### src/rtl/frame_sync_pkg.sv
// Shared types for the board update path: FSM states, board packing and fade defaults.
// Imported by the game logic, the frame sync controller and the renderer.
package frame_sync_pkg;
   localparam int NUM_CELLS = 16;
   localparam int CELL_W    = 4;
   localparam int GRID_W    = NUM_CELLS * CELL_W;
   localparam int CNT_W     = 3;
   localparam int PRE_W     = 4;
   localparam logic [CNT_W-1:0] FADE_START_DEF = 3'd7;

   typedef enum logic [1:0] {
      ST_IDLE, ST_PEND, ST_FADE, ST_FADE_PEND
   } fs_state_e;

   typedef struct packed {
      logic [GRID_W-1:0]    grid;
      logic [NUM_CELLS-1:0] mask;
   } fs_upd_t;

   // Cell n = {row, col} occupies bits [4n+3:4n].
   function automatic logic [CELL_W-1:0] get_cell(input logic [GRID_W-1:0] g,
                                                  input logic [1:0] row,
                                                  input logic [1:0] col);
      return g[{row, col}*CELL_W +: CELL_W];
   endfunction
endpackage

### src/rtl/frame_sync_ctrl_if.sv
// Update handshake from game logic plus the committed board seen by the renderer.
interface frame_sync_ctrl_if;
   import frame_sync_pkg::*;
   logic                 upd_valid;
   logic [GRID_W-1:0]    upd_grid;
   logic [NUM_CELLS-1:0] upd_new_tiles;
   logic                 upd_ready;
   logic [GRID_W-1:0]    grid;
   logic [NUM_CELLS-1:0] new_tiles;
   logic [CNT_W-1:0]     new_tiles_counter;
   logic                 busy;

   modport master (output upd_valid, upd_grid, upd_new_tiles,
                   input  upd_ready, grid, new_tiles, new_tiles_counter, busy);
   modport slave  (input  upd_valid, upd_grid, upd_new_tiles,
                   output upd_ready, grid, new_tiles, new_tiles_counter, busy);
endinterface

### src/rtl/frame_sync_ctrl_fade_timer.sv
// Frame prescaler plus fade-level down-counter; load wins over step, never wraps below 0.
module fade_timer
   import frame_sync_pkg::*;
#(
   parameter int STEP_FRAMES = 4
) (
   input  logic             clk,
   input  logic             rst_n,
   input  logic             load,
   input  logic [CNT_W-1:0] load_val,
   input  logic             step_en,
   output logic [CNT_W-1:0] cnt,
   output logic             zero,
   output logic             expire
);
   localparam logic [PRE_W-1:0] PRE_LAST = PRE_W'(STEP_FRAMES - 1);

   logic [PRE_W-1:0] pre;
   logic             wrap;

   assign wrap   = (pre == PRE_LAST);
   assign zero   = (cnt == '0);
   // Asserted on the edge where the level goes 1 -> 0.
   assign expire = step_en && wrap && (cnt == CNT_W'(1));

   always_ff @(posedge clk or negedge rst_n) begin
      if (!rst_n) begin
         pre <= '0;
         cnt <= '0;
      end else if (load) begin
         pre <= '0;
         cnt <= load_val;
      end else if (step_en && !zero) begin
         if (wrap) begin
            pre <= '0;
            cnt <= cnt - CNT_W'(1);
         end else begin
            pre <= pre + PRE_W'(1);
         end
      end
   end
endmodule

### src/rtl/frame_sync_ctrl.sv
// Buffers board updates from game logic and commits them to the renderer only at
// frame_start, then fades the new-tile highlight down over FADE_STEP_FRAMES per level.
module frame_sync_ctrl
   import frame_sync_pkg::*;
#(
   parameter int               FADE_STEP_FRAMES = 4,
   parameter logic [CNT_W-1:0] FADE_START       = FADE_START_DEF
) (
   input  logic               clk,
   input  logic               rst_n,
   input  logic               frame_start,
   frame_sync_ctrl_if.slave   bus
);
   fs_state_e            state, state_nxt;
   fs_upd_t              pend;
   logic [GRID_W-1:0]    grid_q;
   logic [NUM_CELLS-1:0] new_tiles_q;
   logic                 xfer, commit, mask_nz, step_en;
   logic [CNT_W-1:0]     t_cnt;
   logic                 t_zero, t_expire;

   assign bus.upd_ready = (state == ST_IDLE) || (state == ST_FADE);
   assign bus.busy      = (state != ST_IDLE);
   assign bus.grid      = grid_q;
   assign bus.new_tiles = new_tiles_q;
   assign bus.new_tiles_counter = t_cnt;

   assign xfer    = bus.upd_valid && bus.upd_ready;
   assign commit  = frame_start && ((state == ST_PEND) || (state == ST_FADE_PEND));
   assign mask_nz = |pend.mask;
   assign step_en = frame_start && (state == ST_FADE);

   fade_timer #(.STEP_FRAMES(FADE_STEP_FRAMES)) u_fade_timer (
      .clk      (clk),
      .rst_n    (rst_n),
      .load     (commit),
      .load_val (mask_nz ? FADE_START : '0),
      .step_en  (step_en),
      .cnt      (t_cnt),
      .zero     (t_zero),
      .expire   (t_expire)
   );

   always_ff @(posedge clk or negedge rst_n) begin
      if (!rst_n) state <= ST_IDLE;
      else        state <= state_nxt;
   end

   always_comb begin
      state_nxt = state;
      case (state)
         ST_IDLE:      if (xfer) state_nxt = ST_PEND;
         ST_PEND:      if (frame_start) state_nxt = mask_nz ? ST_FADE : ST_IDLE;
         // A fade ending on the same edge as a transfer still hands over to PEND.
         ST_FADE: begin
            if (t_expire || t_zero) state_nxt = xfer ? ST_PEND : ST_IDLE;
            else if (xfer)          state_nxt = ST_FADE_PEND;
         end
         ST_FADE_PEND: if (frame_start) state_nxt = mask_nz ? ST_FADE : ST_IDLE;
         default:      state_nxt = ST_IDLE;
      endcase
   end

   always_ff @(posedge clk or negedge rst_n) begin
      if (!rst_n) begin
         pend        <= '0;
         grid_q      <= '0;
         new_tiles_q <= '0;
      end else begin
         if (xfer) pend <= '{grid: bus.upd_grid, mask: bus.upd_new_tiles};
         if (commit) begin
            grid_q      <= pend.grid;
            new_tiles_q <= pend.mask;
         end else if (t_expire) begin
            new_tiles_q <= '0;
         end
      end
   end
endmodule

### src/flat_wrapper.sv
// flat-port wrapper written by rule: the top's interface ports become plain ports
module frame_sync_ctrl_flat import frame_sync_pkg::*;
#(
   parameter int               FADE_STEP_FRAMES = 4,
   parameter logic [CNT_W-1:0] FADE_START       = FADE_START_DEF
)
  (clk, rst_n, frame_start, bus_upd_valid, bus_upd_grid, bus_upd_new_tiles, bus_upd_ready, bus_grid, bus_new_tiles, bus_new_tiles_counter, bus_busy);
  frame_sync_ctrl_if bus_i ();
  input  logic clk;
  input  logic rst_n;
  input  logic frame_start;
  input wire logic [$bits(bus_i.upd_valid)-1:0] bus_upd_valid;
  input wire logic [$bits(bus_i.upd_grid)-1:0] bus_upd_grid;
  input wire logic [$bits(bus_i.upd_new_tiles)-1:0] bus_upd_new_tiles;
  output wire logic [$bits(bus_i.upd_ready)-1:0] bus_upd_ready;
  output wire logic [$bits(bus_i.grid)-1:0] bus_grid;
  output wire logic [$bits(bus_i.new_tiles)-1:0] bus_new_tiles;
  output wire logic [$bits(bus_i.new_tiles_counter)-1:0] bus_new_tiles_counter;
  output wire logic [$bits(bus_i.busy)-1:0] bus_busy;
  assign bus_i.upd_valid = bus_upd_valid;
  assign bus_i.upd_grid = bus_upd_grid;
  assign bus_i.upd_new_tiles = bus_upd_new_tiles;
  assign bus_upd_ready = bus_i.upd_ready;
  assign bus_grid = bus_i.grid;
  assign bus_new_tiles = bus_i.new_tiles;
  assign bus_new_tiles_counter = bus_i.new_tiles_counter;
  assign bus_busy = bus_i.busy;
  frame_sync_ctrl #(.FADE_STEP_FRAMES(FADE_STEP_FRAMES), .FADE_START(FADE_START)) u_core (.clk(clk), .rst_n(rst_n), .frame_start(frame_start), .bus(bus_i));
endmodule
### config.mk
export PLATFORM = asap7
export DESIGN_NAME = frame_sync_ctrl_flat
export DESIGN_NICKNAME = d
export VERILOG_FILES = /design/src/rtl/frame_sync_pkg.sv /design/src/rtl/frame_sync_ctrl_if.sv /design/src/rtl/frame_sync_ctrl_fade_timer.sv /design/src/rtl/frame_sync_ctrl.sv /design/src/flat_wrapper.sv
export SDC_FILE = /design/constraint.sdc
export NUM_CORES = 1
export LEC_CHECK = 0
export BUFFER_PORTS_ARGS = -buffer_cell BUFx2_ASAP7_75t_R
export CAP_MARGIN = 40
export CORE_MARGIN = 1
export CORE_UTILIZATION = 33
export CORNER = BC
export CTS_CLUSTER_DIAMETER = 5
export DETAILED_ROUTE_END_ITERATION = 8
export SLEW_MARGIN = 25
export SYNTH_ARGS = -nofsm -noshare
export SYNTH_HDL_FRONTEND = slang
export SYNTH_HIERARCHICAL = 1
export SYNTH_MINIMUM_KEEP_SIZE = 0
export SYNTH_SLANG_ARGS = --single-unit
export TNS_END_PERCENT = 1
### constraint.sdc
# times in ps, capacitances in fF
create_clock -name clk -period 662 [get_ports clk]
set_input_delay 66.2 -clock clk [delete_from_list [all_inputs] [get_ports clk]]
set_output_delay 66.2 -clock clk [all_outputs]
set_load 1 [all_outputs]
Word level (Yosys, flattened, before mapping)
Index checks and enable logic that the tools add are counted.

Add/subtract/negate cells: 2. Equality and inequality tests: 8. Muxes and demuxes: 16. Reductions and logical operators: 20.

Operators by type and width (count): two-way mux 16 bit (2); OR reduction 16 bit (1); two-way mux 3 bit (4); two-way mux 4 bit (3); two-way mux 2 bit (5); nonzero test 2 bit (4); logical AND 1 bit (6); one-hot mux 2 bit (3 select lines) (1); adder 4 x 1 -> 4 bit (second input constant) (1); equality test 2 bit (second input constant) (2); equality test 4 x 2 -> 1 bit (second input constant) (1); != test 2 x 1 -> 1 bit (second input constant) (2); equality test 3 x 1 -> 1 bit (second input constant) (1); logical NOT 3 bit (1); logical OR 1 bit (3); != test 3 x 2 -> 1 bit (second input constant) (1); AND reduction 3 bit (1); subtractor 3 x 1 -> 3 bit (second input constant) (1); equality test 2 x 1 -> 1 bit (second input constant) (1); logical NOT 2 bit (1); AND reduction 2 bit (1); OR reduction 2 bit (1); logical NOT 1 bit (1); two-way mux 1 bit (1).

Bits in registers: 169. Bits of input ports: 84. Output and inout bits: 85.

Logic depth before layout (Yosys ltp)
Gate-level depths: netlist of the first run.

Depth in word-level cells: 7. Mapped depth: 9. Depth with buffers taken out: 7.

Cells and area by module
Netlist of the first run, hierarchy kept.

By module, submodules not included: frame_sync_ctrl (instances 1, cells each 613, area an instance 99.465 um^2, seq. area each 61.411 um^2); fade_timer (instances 1, cells each 54, area an instance 7.465 um^2, seq. area each 2.654 um^2).

Worst setup path after synthesis of the first run
OpenSTA, ideal clock, no wires.

Path type: register -> register. Start point: reg u_core.state[0]. End point: reg u_core.u_fade_timer.pre[1]. Arrival: 214.1 ps. Path slack: 433.3 ps. Stages on the path, launching flop included: 10. Path buffers: 3. Cell sequence: DFFASRHQNx1 INVx3 NAND2x2 INVx5 BUFx12f BUFx12f BUFx4f INVx2 AND5x1 AO21x2.

Longest elaborated chain between the ends: 4.

RTL lines: start, declared (line frame_sync_ctrl.sv:14) `fs_state_e state, state_nxt;`; start signal, assigned (line frame_sync_ctrl.sv:46) `else state <= state_nxt;`; equality test 2 x 1 -> 1 bit / equality test 2 bit (equally long branches) (line frame_sync_ctrl.sv:29) `assign commit = frame_start && ((state == ST_PEND) || (state == ST_FADE_PEND));`; logical OR 1 bit * (line frame_sync_ctrl.sv:29); logical AND 1 bit * (line frame_sync_ctrl.sv:29); via u_core.commit (line frame_sync_ctrl.sv:18) `logic xfer, commit, mask_nz, step_en;`; two-way mux 4 bit / nonzero test 2 bit (equally long branches); end signal, assigned (line frame_sync_ctrl_fade_timer.sv:38) `pre <= pre + PRE_W'(1);`; end, declared (line frame_sync_ctrl_fade_timer.sv:18) `logic [PRE_W-1:0] pre;`.

The timed path passes the listed nets; every way through them passes the cells marked *. A chain may end at the register's enable or synchronous reset.

Final worst setup path of the first run
Start point: reg u_core.state[0]. End point: reg u_core.grid_q[51] (netlist: u_core/bus.grid[51]).

Longest elaborated chain between the ends: 3.

RTL lines: equality test 2 x 1 -> 1 bit / equality test 2 bit (equally long branches) (line frame_sync_ctrl.sv:29); logical OR 1 bit * (line frame_sync_ctrl.sv:29); logical AND 1 bit * (line frame_sync_ctrl.sv:29); end signal, assigned (line frame_sync_ctrl.sv:72) `grid_q <= pend.grid;`; end, declared (line frame_sync_ctrl.sv:16) `logic [GRID_W-1:0] grid_q;`.

Every way passes the cells marked *; elsewhere a longest branch is shown, timed or not.

==> results of run 1 <==
==> kinds of logic after synthesis <==
family | share of synthesized area (%)
AND/OR/NAND/NOR | 16.2
AO/OA/AOI/OAI | 16.3
flip-flops | 59.9
buffers and inverters | 7.47
other | 0.0818
==> placed cells by master, fill, tap and decap left out, types with 3 or more instances in the layout <==
master	instances
INVx5	5
BUFx3	4
INVx3	5
DFFASRHQNx1	169
BUFx2	169
BUFx16f	3
OA21x2	66
AO21x1	81
NAND2x1	68
OR3x1	18
INVx1	88
OR2x2	3
AND4x1	3
OAI21x1	19
NOR2x1	84
BUFx10	16
AND5x1	4
TIEHIx1	169
==> critical path: stages, from the launching register on <==
cell,delay [ps]
DFFASRHQNx1,62
INVx3,14
NAND2x2,40
INVx5,46
BUFx16f,33
BUFx3,64
NAND2x1,17
OA21x2,17
==> final cells by class <==
| type | instances | area (sq um) |
|---|---|---|
| clock buffers | 22 | 4.26 |
| clock inverters | 9 | 0.773 |
| fillers | 1616 | 186 |
| inverters | 92 | 4.18 |
| multi-input cells | 368 | 34.8 |
| flip-flops and latches | 169 | 64.1 |
| well taps | 132 | 3.85 |
| tie cells | 169 | 7.39 |
| repair buffers | 176 | 13.7 |
==> power breakdown <==
group	switching [mW]	internal, mW
Combinational	0.170	0.190
Clock	0.151	0.186
Sequential	0.0704	0.487
Total	0.392	0.864
==> path summary, 6_finish.rpt <==
path                                       from                  endpoint  slack, ps  depth (start not counted)
setup / recovery                u_core/state[0]       u_core/bus.grid[51]        274                          7
setup reg to reg                u_core/state[0]       u_core/bus.grid[51]        274                          7
max in group asynchronous                 rst_n           u_core/pend[35]        547                          3
hold reg to reg                 u_core/pend[11]  u_core/bus.new_tiles[11]         38                          1
hold / removal             bus_upd_new_tiles[7]            u_core/pend[7]         13                          2
min in group asynchronous                 rst_n       u_core/bus.grid[55]         15                          2
==> cell usage after synthesis (2+ instances only) <==
cell type	n
AND4x2	2
BUFx4f	7
BUFx2	17
AO21x1	81
INVx1	88
AND2x2	2
BUFx12f	2
AND5x1	4
BUFx3	4
OR2x2	3
NOR2x1	84
OR5x1	2
DFFASRHQNx1	169
OR3x1	18
OAI21x1	19
BUFx6f	6
AO32x1	2
OA211x2	2
NAND2x1	68
TIEHIx1	2
INVx5	2
AND4x1	3
AND3x1	2
OA21x2	66
==> layer usage <==
| metal | vias up | share of wire (%) |
|---|---|---|
| M6 | 0 | 0 |
| M3 | 365 | 47 |
| M7 | - | 0 |
| M5 | 0 | 5.6 |
| M1 | 2602 | - |
| M2 | 3815 | 39 |
| M4 | 114 | 7.7 |
==> timing repair <==
action	in CTS	in global routing
hold endpoints to repair	0	2
hold buffers	0	1
setup buffers	0	0
==> flip-flops by register name, indices dropped and copies added, names as in the netlist <==
name,count
u_core/bus.grid,64
u_core/bus.new_tiles,16
u_core/pend,80
u_core/state,2
u_core/u_fade_timer/cnt,3
u_core/u_fade_timer/pre,4
==> through the flow <==
step / setup WS, ps / instances / utilization, %
floorplan: 433 / 834 / -
finish: 274 / 1137 / 41.7
CTS: 336 / 1136 / 41.6
global route: 280 / 1137 / 41.7
global placement: 314 / 1102 / 39.8
detailed placement: 322 / 1105 / 40.1
==> metrics.md, run 1 <==
| Metric | Value |
|---|---|
| Ports | `169` |
| Warnings from Yosys | `34` |
| Fin crit period | `388 ps` |
| Post-route cell area | `133 sq um` |
| Synthesized flop and latch total | `169` |
| Max-slew violations | `0` |
| Wire per inst | `1.81 microns` |
| Least-Margin Pin Slew | `187 ps` |
| Drt total wl | `2.06 mm` |
| FFs w/ async S/R, synth | `100%` |
| Largest fanout on the critical path | `67` |
| Synth top area share | `59.9%` |
| Post-DR vias/cell | `6.07` |
| CTS tree | `built` |
| Vias in the first global route | `6291` |
| CTS Buf Count | `17` |
| CTS clk-pin slew, worst paths | `15 ps` |
| HP Class | `in2reg` |
| Detailed placer's ending HPWL | `1.44 mm` |
| Core area | `319 sq um` |
| Layout Skew | `4.26 ps` |
| Area Overhead vs Synth | `24.4%` |
| RD Place Congestion | `0.552` |
| Tcrit/Tclk final | `58.6%` |
| Post-DRT Antenna Nets | `0` |
| Clock Tree Root | `BUFx4` |
| RSZ-0062 raised after global routing | `no` |
| H-tree Lvls | `4` |
| Max_slew headroom | `41.5%` |
| Max-Cap Viols | `0` |
| Synth Flop Type | `DFFASRHQNx1` |
| Hold Fails Final Rpt | `0` |
| Leakage | `58.0 nW` |
| Status | `completed` |
| Global Route Usage Sum | `6.35%` |
| 1st-iter DRT viols | `180` |
| Startpoint Class | `register` |
| DRC violations left | `0` |
| CTS max path bufs | `2` |
| Hold Slack | `13.5 ps` |
| CTS resizes | `0` |
| Setup violations, final | `0` |
| Die Y | `20 microns` |
| Wire length on M2 | `812 microns` |
| M3 usage | `11.8%` |
| Top cells by area, synth | `DFFASRHQNx1 (60%), NOR2x1 (6.9%), AO21x1 (6.6%)` |
| Critical Path AT | `436 ps` |
| M3 wire length | `971 microns` |
| Share of cells above drive strength 1 | `29.1%` |
| Largest area contributor in the netlist | `DFFASRHQNx1` |
| Post-Synthesis Cells | `667` |
| Clock latency at the later pin of the worst-skew pair | `64 ps` |
| Grt M2 use | `14.6%` |
| Initial Util | `33.5%` |
| Critical path class | `reg2reg` |
| Final #Nets | `1077` |
| Sum Neg Setup Slack | `0 ps` |
| Syn_area_per_cell | `0.160 sq um` |
| 1st-pass router iterations | `4` |
| IO buf count | `168` |
| Area post-placement | `128 sq um` |
| Gr ovfl total | `0` |
| Clock sink count | `169` |
| Sequential-to-total area share from yosys stat | `59.9%` |
| Grt peak-use layer | `M2` |
| Power Density | `9440 nW/um^2` |
| Crit. End Element | `register` |
| Fmax achieved | `2580 MHz` |
| First-pass GRT wire length | `3.25 mm` |
| Mapped cell area | `107 sq um` |
| Die ar. | `400 sq um` |
| M4 WL | `159 microns` |
| ANT cells | `0` |
| Netlist cell types | `36` |
| Largest net degree at the start of global routing | `86` |
| Worst vdd ir | `1.79 mV` |
| Power Total | `1.26 mW` |
| Row count | `66` |
| CP required | `710 ps` |
| GR Util M4 | `2.35%` |
| Routed vias | `6896` |
| DIE WIDTH | `20 microns` |
Note: power is estimated with default switching activity, not from simulation.
==> inputs of run 2 (changes only) <==
==> constraint.sdc (replaced) <==
# times in ps, capacitances in fF
create_clock -name clk -period 350 [get_ports clk]
set_input_delay 35 -clock clk [delete_from_list [all_inputs] [get_ports clk]]
set_output_delay 35 -clock clk [all_outputs]
set_load 1 [all_outputs]
==> run 2 against run 1 <==
Effect of this change:
- sequential share of layout area down 4.1 points
- clock power up 92%
- non-clock buffer count up 173
- die area unchanged
- global-route usage up 0.50 points
- critical path type unchanged
- highest routed layer unchanged
==> metrics.md, run 2 (same netlist as run 1, synthesis figures left out) <==
| Metric | Value |
|---|---|
| Commonest non-fill, non-tap cells in the layout | `BUFx2 (335), DFFASRHQNx1 (169), TIEHIx1 (169), INVx1 (88), NOR2x1 (84)` |
| H-tree Lvls | `4` |
| CTS max path bufs | `2` |
| RSZ-0062 raised after global routing | `no` |
| Detailed placer's ending HPWL | `1.50 mm` |
| Routed vias | `7699` |
| Least-Margin Pin Slew | `108 ps` |
| Cells after DPL | `1114` |
| Clock latency at the later pin of the worst-skew pair | `65 ps` |
| Largest net degree at the start of global routing | `47` |
| Crit. End Element | `register` |
| CTS tree | `built` |
| CP top delay family | `buffers and inverters` |
| Post-DR vias/cell | `5.88` |
| RD Place Congestion | `0.542` |
| Layout Skew | `5.20 ps` |
| Largest register FFs | `80` |
| CTS clk-pin slew, worst paths | `13 ps` |
| Clock sink count | `169` |
| Max-slew violations | `0` |
| GR Util M4 | `2.35%` |
| Post-CTS Hold Fix Bufs | `165` |
| IO buf count | `168` |
| Area Overhead vs Synth | `36.2%` |
| Largest fanout on the critical path | `44` |
| Post-CTS Setup Bufs | `0` |
| Fmax achieved | `3860 MHz` |
| Filler cell count in the final layout | `1563` |
| Sum Neg Setup Slack | `0 ps` |
| CTS resizes | `0` |
| Setup violations, final | `0` |
| Initial Util | `33.5%` |
| First-pass GRT wire length | `3.57 mm` |
| Drt total wl | `2.21 mm` |
| Row count | `66` |
| DIE WIDTH | `20 microns` |
| Critical Path Stages | `6` |
| Ports | `169` |
| Die Y | `20 microns` |
| Status | `completed` |
| Startpoint Class | `register` |
| Die ar. | `400 sq um` |
| 1st-iter DRT viols | `138` |
| M3 usage | `13.5%` |
| Grt peak-use layer | `M2` |
| CP bufs+invs | `3` |
| Cell Chain, Critical Path | `INVx3, NAND2x2, INVx5, BUFx6f, NAND2x1, OA21x2` |
| Leakage | `65.5 nW` |
| Tcrit/Tclk final | `74.1%` |
| ANT cells | `0` |
| CP required | `397 ps` |
| CP max stage delay | `62 ps` |
| 1st-pass router iterations | `4` |
| Post-DRT Antenna Nets | `0` |
| Clock Tree Root | `BUFx4` |
| Global Route Usage Sum | `6.86%` |
| HP Class | `in2async` |
| Grt M2 use | `15.6%` |
| CTS Buf Count | `17` |
| Fin crit period | `259 ps` |
| Final #Nets | `1250` |
| Wire per inst | `1.69 microns` |
| CP max stage cell | `DFFASRHQNx1` |
| Critical Path AT | `306 ps` |
| Max_slew headroom | `66.3%` |
| Most common cell after layout, fill and taps aside | `BUFx2` |
| Gr ovfl total | `0` |
| Reg-to-reg slack, setup | `91 ps` |
| Critical path class | `reg2reg` |
| Worst reg2reg path depth | `6` |
| Fin cells | `1309` |
| Vias in the first global route | `7309` |
| Worst vdd ir | `4.07 mV` |
| Hold Fails Final Rpt | `0` |
| Core area | `319 sq um` |
| Biggest register | `u_core/pend` |
| DRC violations left | `0` |
| Power Density | `16700 nW/um^2` |
| Max-Cap Viols | `0` |
| Share of cells above drive strength 1 | `39.4%` |
-- run 2: changes by cell type in the layout (fill, tap and decap cells not counted), sizes merged --
cell and change:
INV -4, BUF +176
-- run 2: layout make-up --
class	instances	area, sq um	area share (%)
clock buffer	25	4.64	3.18
timing repair buffer	349	26.2	18.0
multi-input combinational	368	34.8	23.9
tie	169	7.39	5.08
sequential	169	64.1	44.0
tap	132	3.85	2.64
clock inverter	5	0.408	0.280
inverter	92	4.18	2.87
-- run 2: metrics by stage --
| stage | util (%) | hold slack (ps) | setup WS (ps) | power (mW) | instance area (sq um) |
|---|---|---|---|---|---|
| after global routing | 45.6 | 0.720 | 77.5 | 2.51 | 146 |
| after global placement | 40.1 | 41.4 | 102 | 1.75 | 128 |
| after floorplan | - | 18.1 | 121 | 1.55 | 114 |
| after CTS | 45.6 | 1.06 | 94.8 | 2.44 | 146 |
| final | 45.6 | 2.15 | 90.6 | 2.43 | 146 |
| after detailed placement | 40.2 | 39.4 | 97.6 | 1.76 | 129 |
-- run 2: metal layers --
metal	part of all wire (%)	routed length, microns	vias up
M7	0	0	-
M6	0	0	0
M5	4.3	96	0
M4	8.0	177	109
M3	48	1070	380
M2	39	869	4263
M1	-	-	2947
-- run 2: worst paths after layout --
path	start	end
min	rst_n	u_core/bus.grid[59]
max	u_core/state[0]	u_core/bus.grid[36]
min in group clk	bus_upd_grid[7]	u_core/pend[23]
min reg2reg	u_core/pend[11]	u_core/bus.new_tiles[11]
max in group asynchronous	rst_n	u_core/bus.grid[27]
max reg2reg	u_core/state[0]	u_core/bus.grid[36]
-- run 2: where the power goes --
part | switching [mW] | leakage, nW | internal [mW]
clock | 0.276 | 4.62 | 0.372
combinational | 0.335 | 41.2 | 0.388
sequential | 0.135 | 19.7 | 0.921
-- run 2: worst register-to-register path: cells and delay by family (launching register included) --
family | cells | stage delay (ps)
simple gates | 2 | 63
compound gates | 1 | 17
flops | 1 | 62
buf+inv | 3 | 101
==> inputs of run 3 (changes only) <==
--- a/config.mk
+++ b/config.mk
@@ -5,6 +5,7 @@
 export SDC_FILE = /design/constraint.sdc
 export NUM_CORES = 1
 export LEC_CHECK = 0
+export ABC_AREA = 1
 export BUFFER_PORTS_ARGS = -buffer_cell BUFx2_ASAP7_75t_R
 export CAP_MARGIN = 40
 export CORE_MARGIN = 1
==> constraint.sdc (replaced) <==
# times in ps, capacitances in fF
create_clock -name clk -period 250 [get_ports clk]
set_input_delay 25 -clock clk [delete_from_list [all_inputs] [get_ports clk]]
set_output_delay 25 -clock clk [all_outputs]
set_load 1 [all_outputs]
==> run 3 against run 2 <==
Effect of this change:
- combinational power grew 62%
- sequential share of layout area shrank 1.9 points
- sequential cell count is the same
- sequential power grew 34%
- clock-buffer cell count shrank 3
- non-clock buffer count grew 69
- worst hold slack gained 0.46 ps
- critical endpoint is now bus_busy
- die area grew 1.8%
- via count grew 1.9%
- first-iteration DRC count grew 14%
- highest routed layer unchanged
- register-to-register slack lost 40 ps
==> metrics.md, run 3 <==
| Metric | Value |
|---|---|
| Post-Synthesis Cells | `689` |
| Crit. End Element | `primary output` |
| Hold Fails Final Rpt | `0` |
| First-pass GRT wire length | `3.67 mm` |
| Max_slew headroom | `53.2%` |
| Largest fanout on the critical path | `21` |
| Warnings from Yosys | `34` |
| Global Route Usage Sum | `6.92%` |
| RSZ-0062 raised after global routing | `no` |
| Netlist cell types | `29` |
| Clock sink count | `169` |
| Core area | `328 sq um` |
| Worst vdd ir | `6.59 mV` |
| Wire per inst | `1.58 microns` |
| Critical path class | `reg2out` |
| FFs w/ async S/R, synth | `100%` |
| Commonest non-fill, non-tap cells in the layout | `BUFx2 (397), DFFASRHQNx1 (169), TIEHIx1 (169), NOR2x1 (139), INVx1 (103)` |
| Clock Tree Root | `BUFx4` |
| Syn_area_per_cell | `0.158 sq um` |
| Largest register FFs | `80` |
| Tcrit/Tclk final | `84.1%` |
| Leakage | `65.6 nW` |
| Fin util | `46.3%` |
| CTS clk-pin slew, worst paths | `13 ps` |
| Worst Setup SP | `u_core/state[0]` |
| Initial Util | `33.2%` |
| Post-DR vias/cell | `5.59` |
| Sequential-to-total area share from yosys stat | `58.7%` |
| Detailed placer's ending HPWL | `1.51 mm` |
| Cell Chain, Critical Path | `BUFx3, NAND2x1, BUFx2` |
| Top-count cell post-synth | `DFFASRHQNx1` |
| Critical Path Stages | `3` |
| Setup violations, final | `0` |
| CP bufs+invs | `2` |
| Filler cell count in the final layout | `1694` |
| Max-slew violations | `0` |
| CP required | `225 ps` |
| Power Total | `3.51 mW` |
| Biggest register | `u_core/pend` |
| Mapped cell area | `109 sq um` |
| Largest net degree at the start of global routing | `46` |
| Final #Nets | `1339` |
| Largest area contributor in the netlist | `DFFASRHQNx1` |
| Die Y | `20.2 microns` |
| RD Place Congestion | `0.536` |
| Gr ovfl total | `0` |
| CP max stage cell | `DFFASRHQNx1` |
| CTS max path bufs | `2` |
| Hold Slack | `2.60 ps` |
| Synthesized flop and latch total | `169` |
| Status | `completed` |
| IO buf count | `168` |
| Pre-CTS WS | `55.6 ps` |
| Worst reg2reg path depth | `6` |
| Ports | `169` |
| Drt total wl | `2.22 mm` |
| Row count | `67` |
| Fin crit period | `210 ps` |
| CP top delay family | `flip-flops` |
| Setup WS post-layout | `39.9 ps` |
| R2R Path End | `u_core/u_fade_timer/cnt[0]` |
| DIE WIDTH | `20.2 microns` |
| Least-Margin Pin Slew | `150 ps` |
| Post-CTS Setup Bufs | `0` |
| CTS resizes | `0` |
| Max-Cap Viols | `0` |
| Sum Neg Setup Slack | `0 ps` |
| Startpoint Class | `register` |
| HP Class | `in2async` |
| Top cells by area, synth | `DFFASRHQNx1 (59%), NOR2x1 (11%), AO21x1 (7.7%)` |
| Critical Path AT | `185 ps` |
| Reg2reg start | `u_core/state[0]` |
| DRC violations left | `0` |
| Layout Skew | `4.50 ps` |
| Synth cell count leaders | `DFFASRHQNx1 (169), NOR2x1 (139), INVx1 (104), AO21x1 (96), AO21x2 (50)` |
| Clock latency at the later pin of the worst-skew pair | `65 ps` |
| Power Density | `23100 nW/um^2` |
| CTS tree | `built` |
| Reg-to-reg slack, setup | `51 ps` |
| Routed vias | `7842` |
| Synth top area share | `58.7%` |
| H-tree Lvls | `4` |
| CP max stage delay | `57 ps` |
| 1st-iter DRT viols | `158` |
| CTS Buf Count | `17` |
| Area Overhead vs Synth | `39.3%` |
| Synth Flop Type | `DFFASRHQNx1` |
| Fmax achieved | `4760 MHz` |
| Post-CTS Hold Fix Bufs | `229` |
| 1st-pass router iterations | `4` |
| Vias in the first global route | `7808` |
| Share of cells above drive strength 1 | `41.0%` |
| Most common cell after layout, fill and taps aside | `BUFx2` |
| Die ar. | `407 sq um` |
| Post-DRT Antenna Nets | `0` |
| ANT cells | `0` |
## run 3: cell count changes in the layout (fill, tap and decap cells not counted), sizes merged, moves of 8 or more
cell and change:
OR3 -19, OA21 -62, INV +20, BUF +66, AND3 +14, AO22 +14, NAND2 -48, OAI21 -8
AO21 +64, NOR2 +57
## run 3: final cells by class
| cell class | count | area [sq um] | area share [%] |
|---|---|---|---|
| sequential | 169 | 64.1 | 42.1 |
| multi-input combinational | 373 | 35.3 | 23.2 |
| timing repair buffer | 418 | 31.2 | 20.6 |
| tie | 169 | 7.39 | 4.86 |
| inverter | 107 | 4.86 | 3.19 |
| clock buffer | 22 | 4.36 | 2.87 |
| tap | 134 | 3.91 | 2.57 |
| clock inverter | 10 | 0.933 | 0.614 |
## run 3: worst max-delay path by stage
stage,endpoint
floorplan,u_core/u_fade_timer/cnt[0]
global placement,u_core/u_fade_timer/cnt[0]
detailed placement,u_core/u_fade_timer/cnt[0]
CTS,bus_busy
global route,bus_busy
finish,bus_busy
## run 3: through the flow
stage,cells,instance area (sq um)
3_3_place_gp,1140,130
6_report,1402,152
2_1_floorplan,856,116
4_1_cts,1401,152
3_5_place_dp,1140,130
5_1_grt,1402,152
## run 3: cell families after synthesis
family,share of synthesized area (%)
compound gates,16.7
xor+xnor,0.441
other cells,0.0802
simple gates,15.2
buf+inv,8.87
flops,58.7
## run 3: worst reg2reg max path, stage by stage (launching register included)
cell and delay [ps]:
DFFASRHQNx1 56, NOR2x1 22, BUFx3 35, INVx1 33, NOR2x1 11, AO21x1 18, OAI21x1 9
## run 3: power by group
part	internal [mW]	switching [mW]
clock network	0.512	0.410
registers	1.25	0.175
logic	0.621	0.546
## run 3: metal layers
layer  wire (microns)  track usage, %
M7                  0               0
M2                869            15.2
M6                  0               0
M5                 90            2.39
M3               1060            13.7
M4                199            2.76
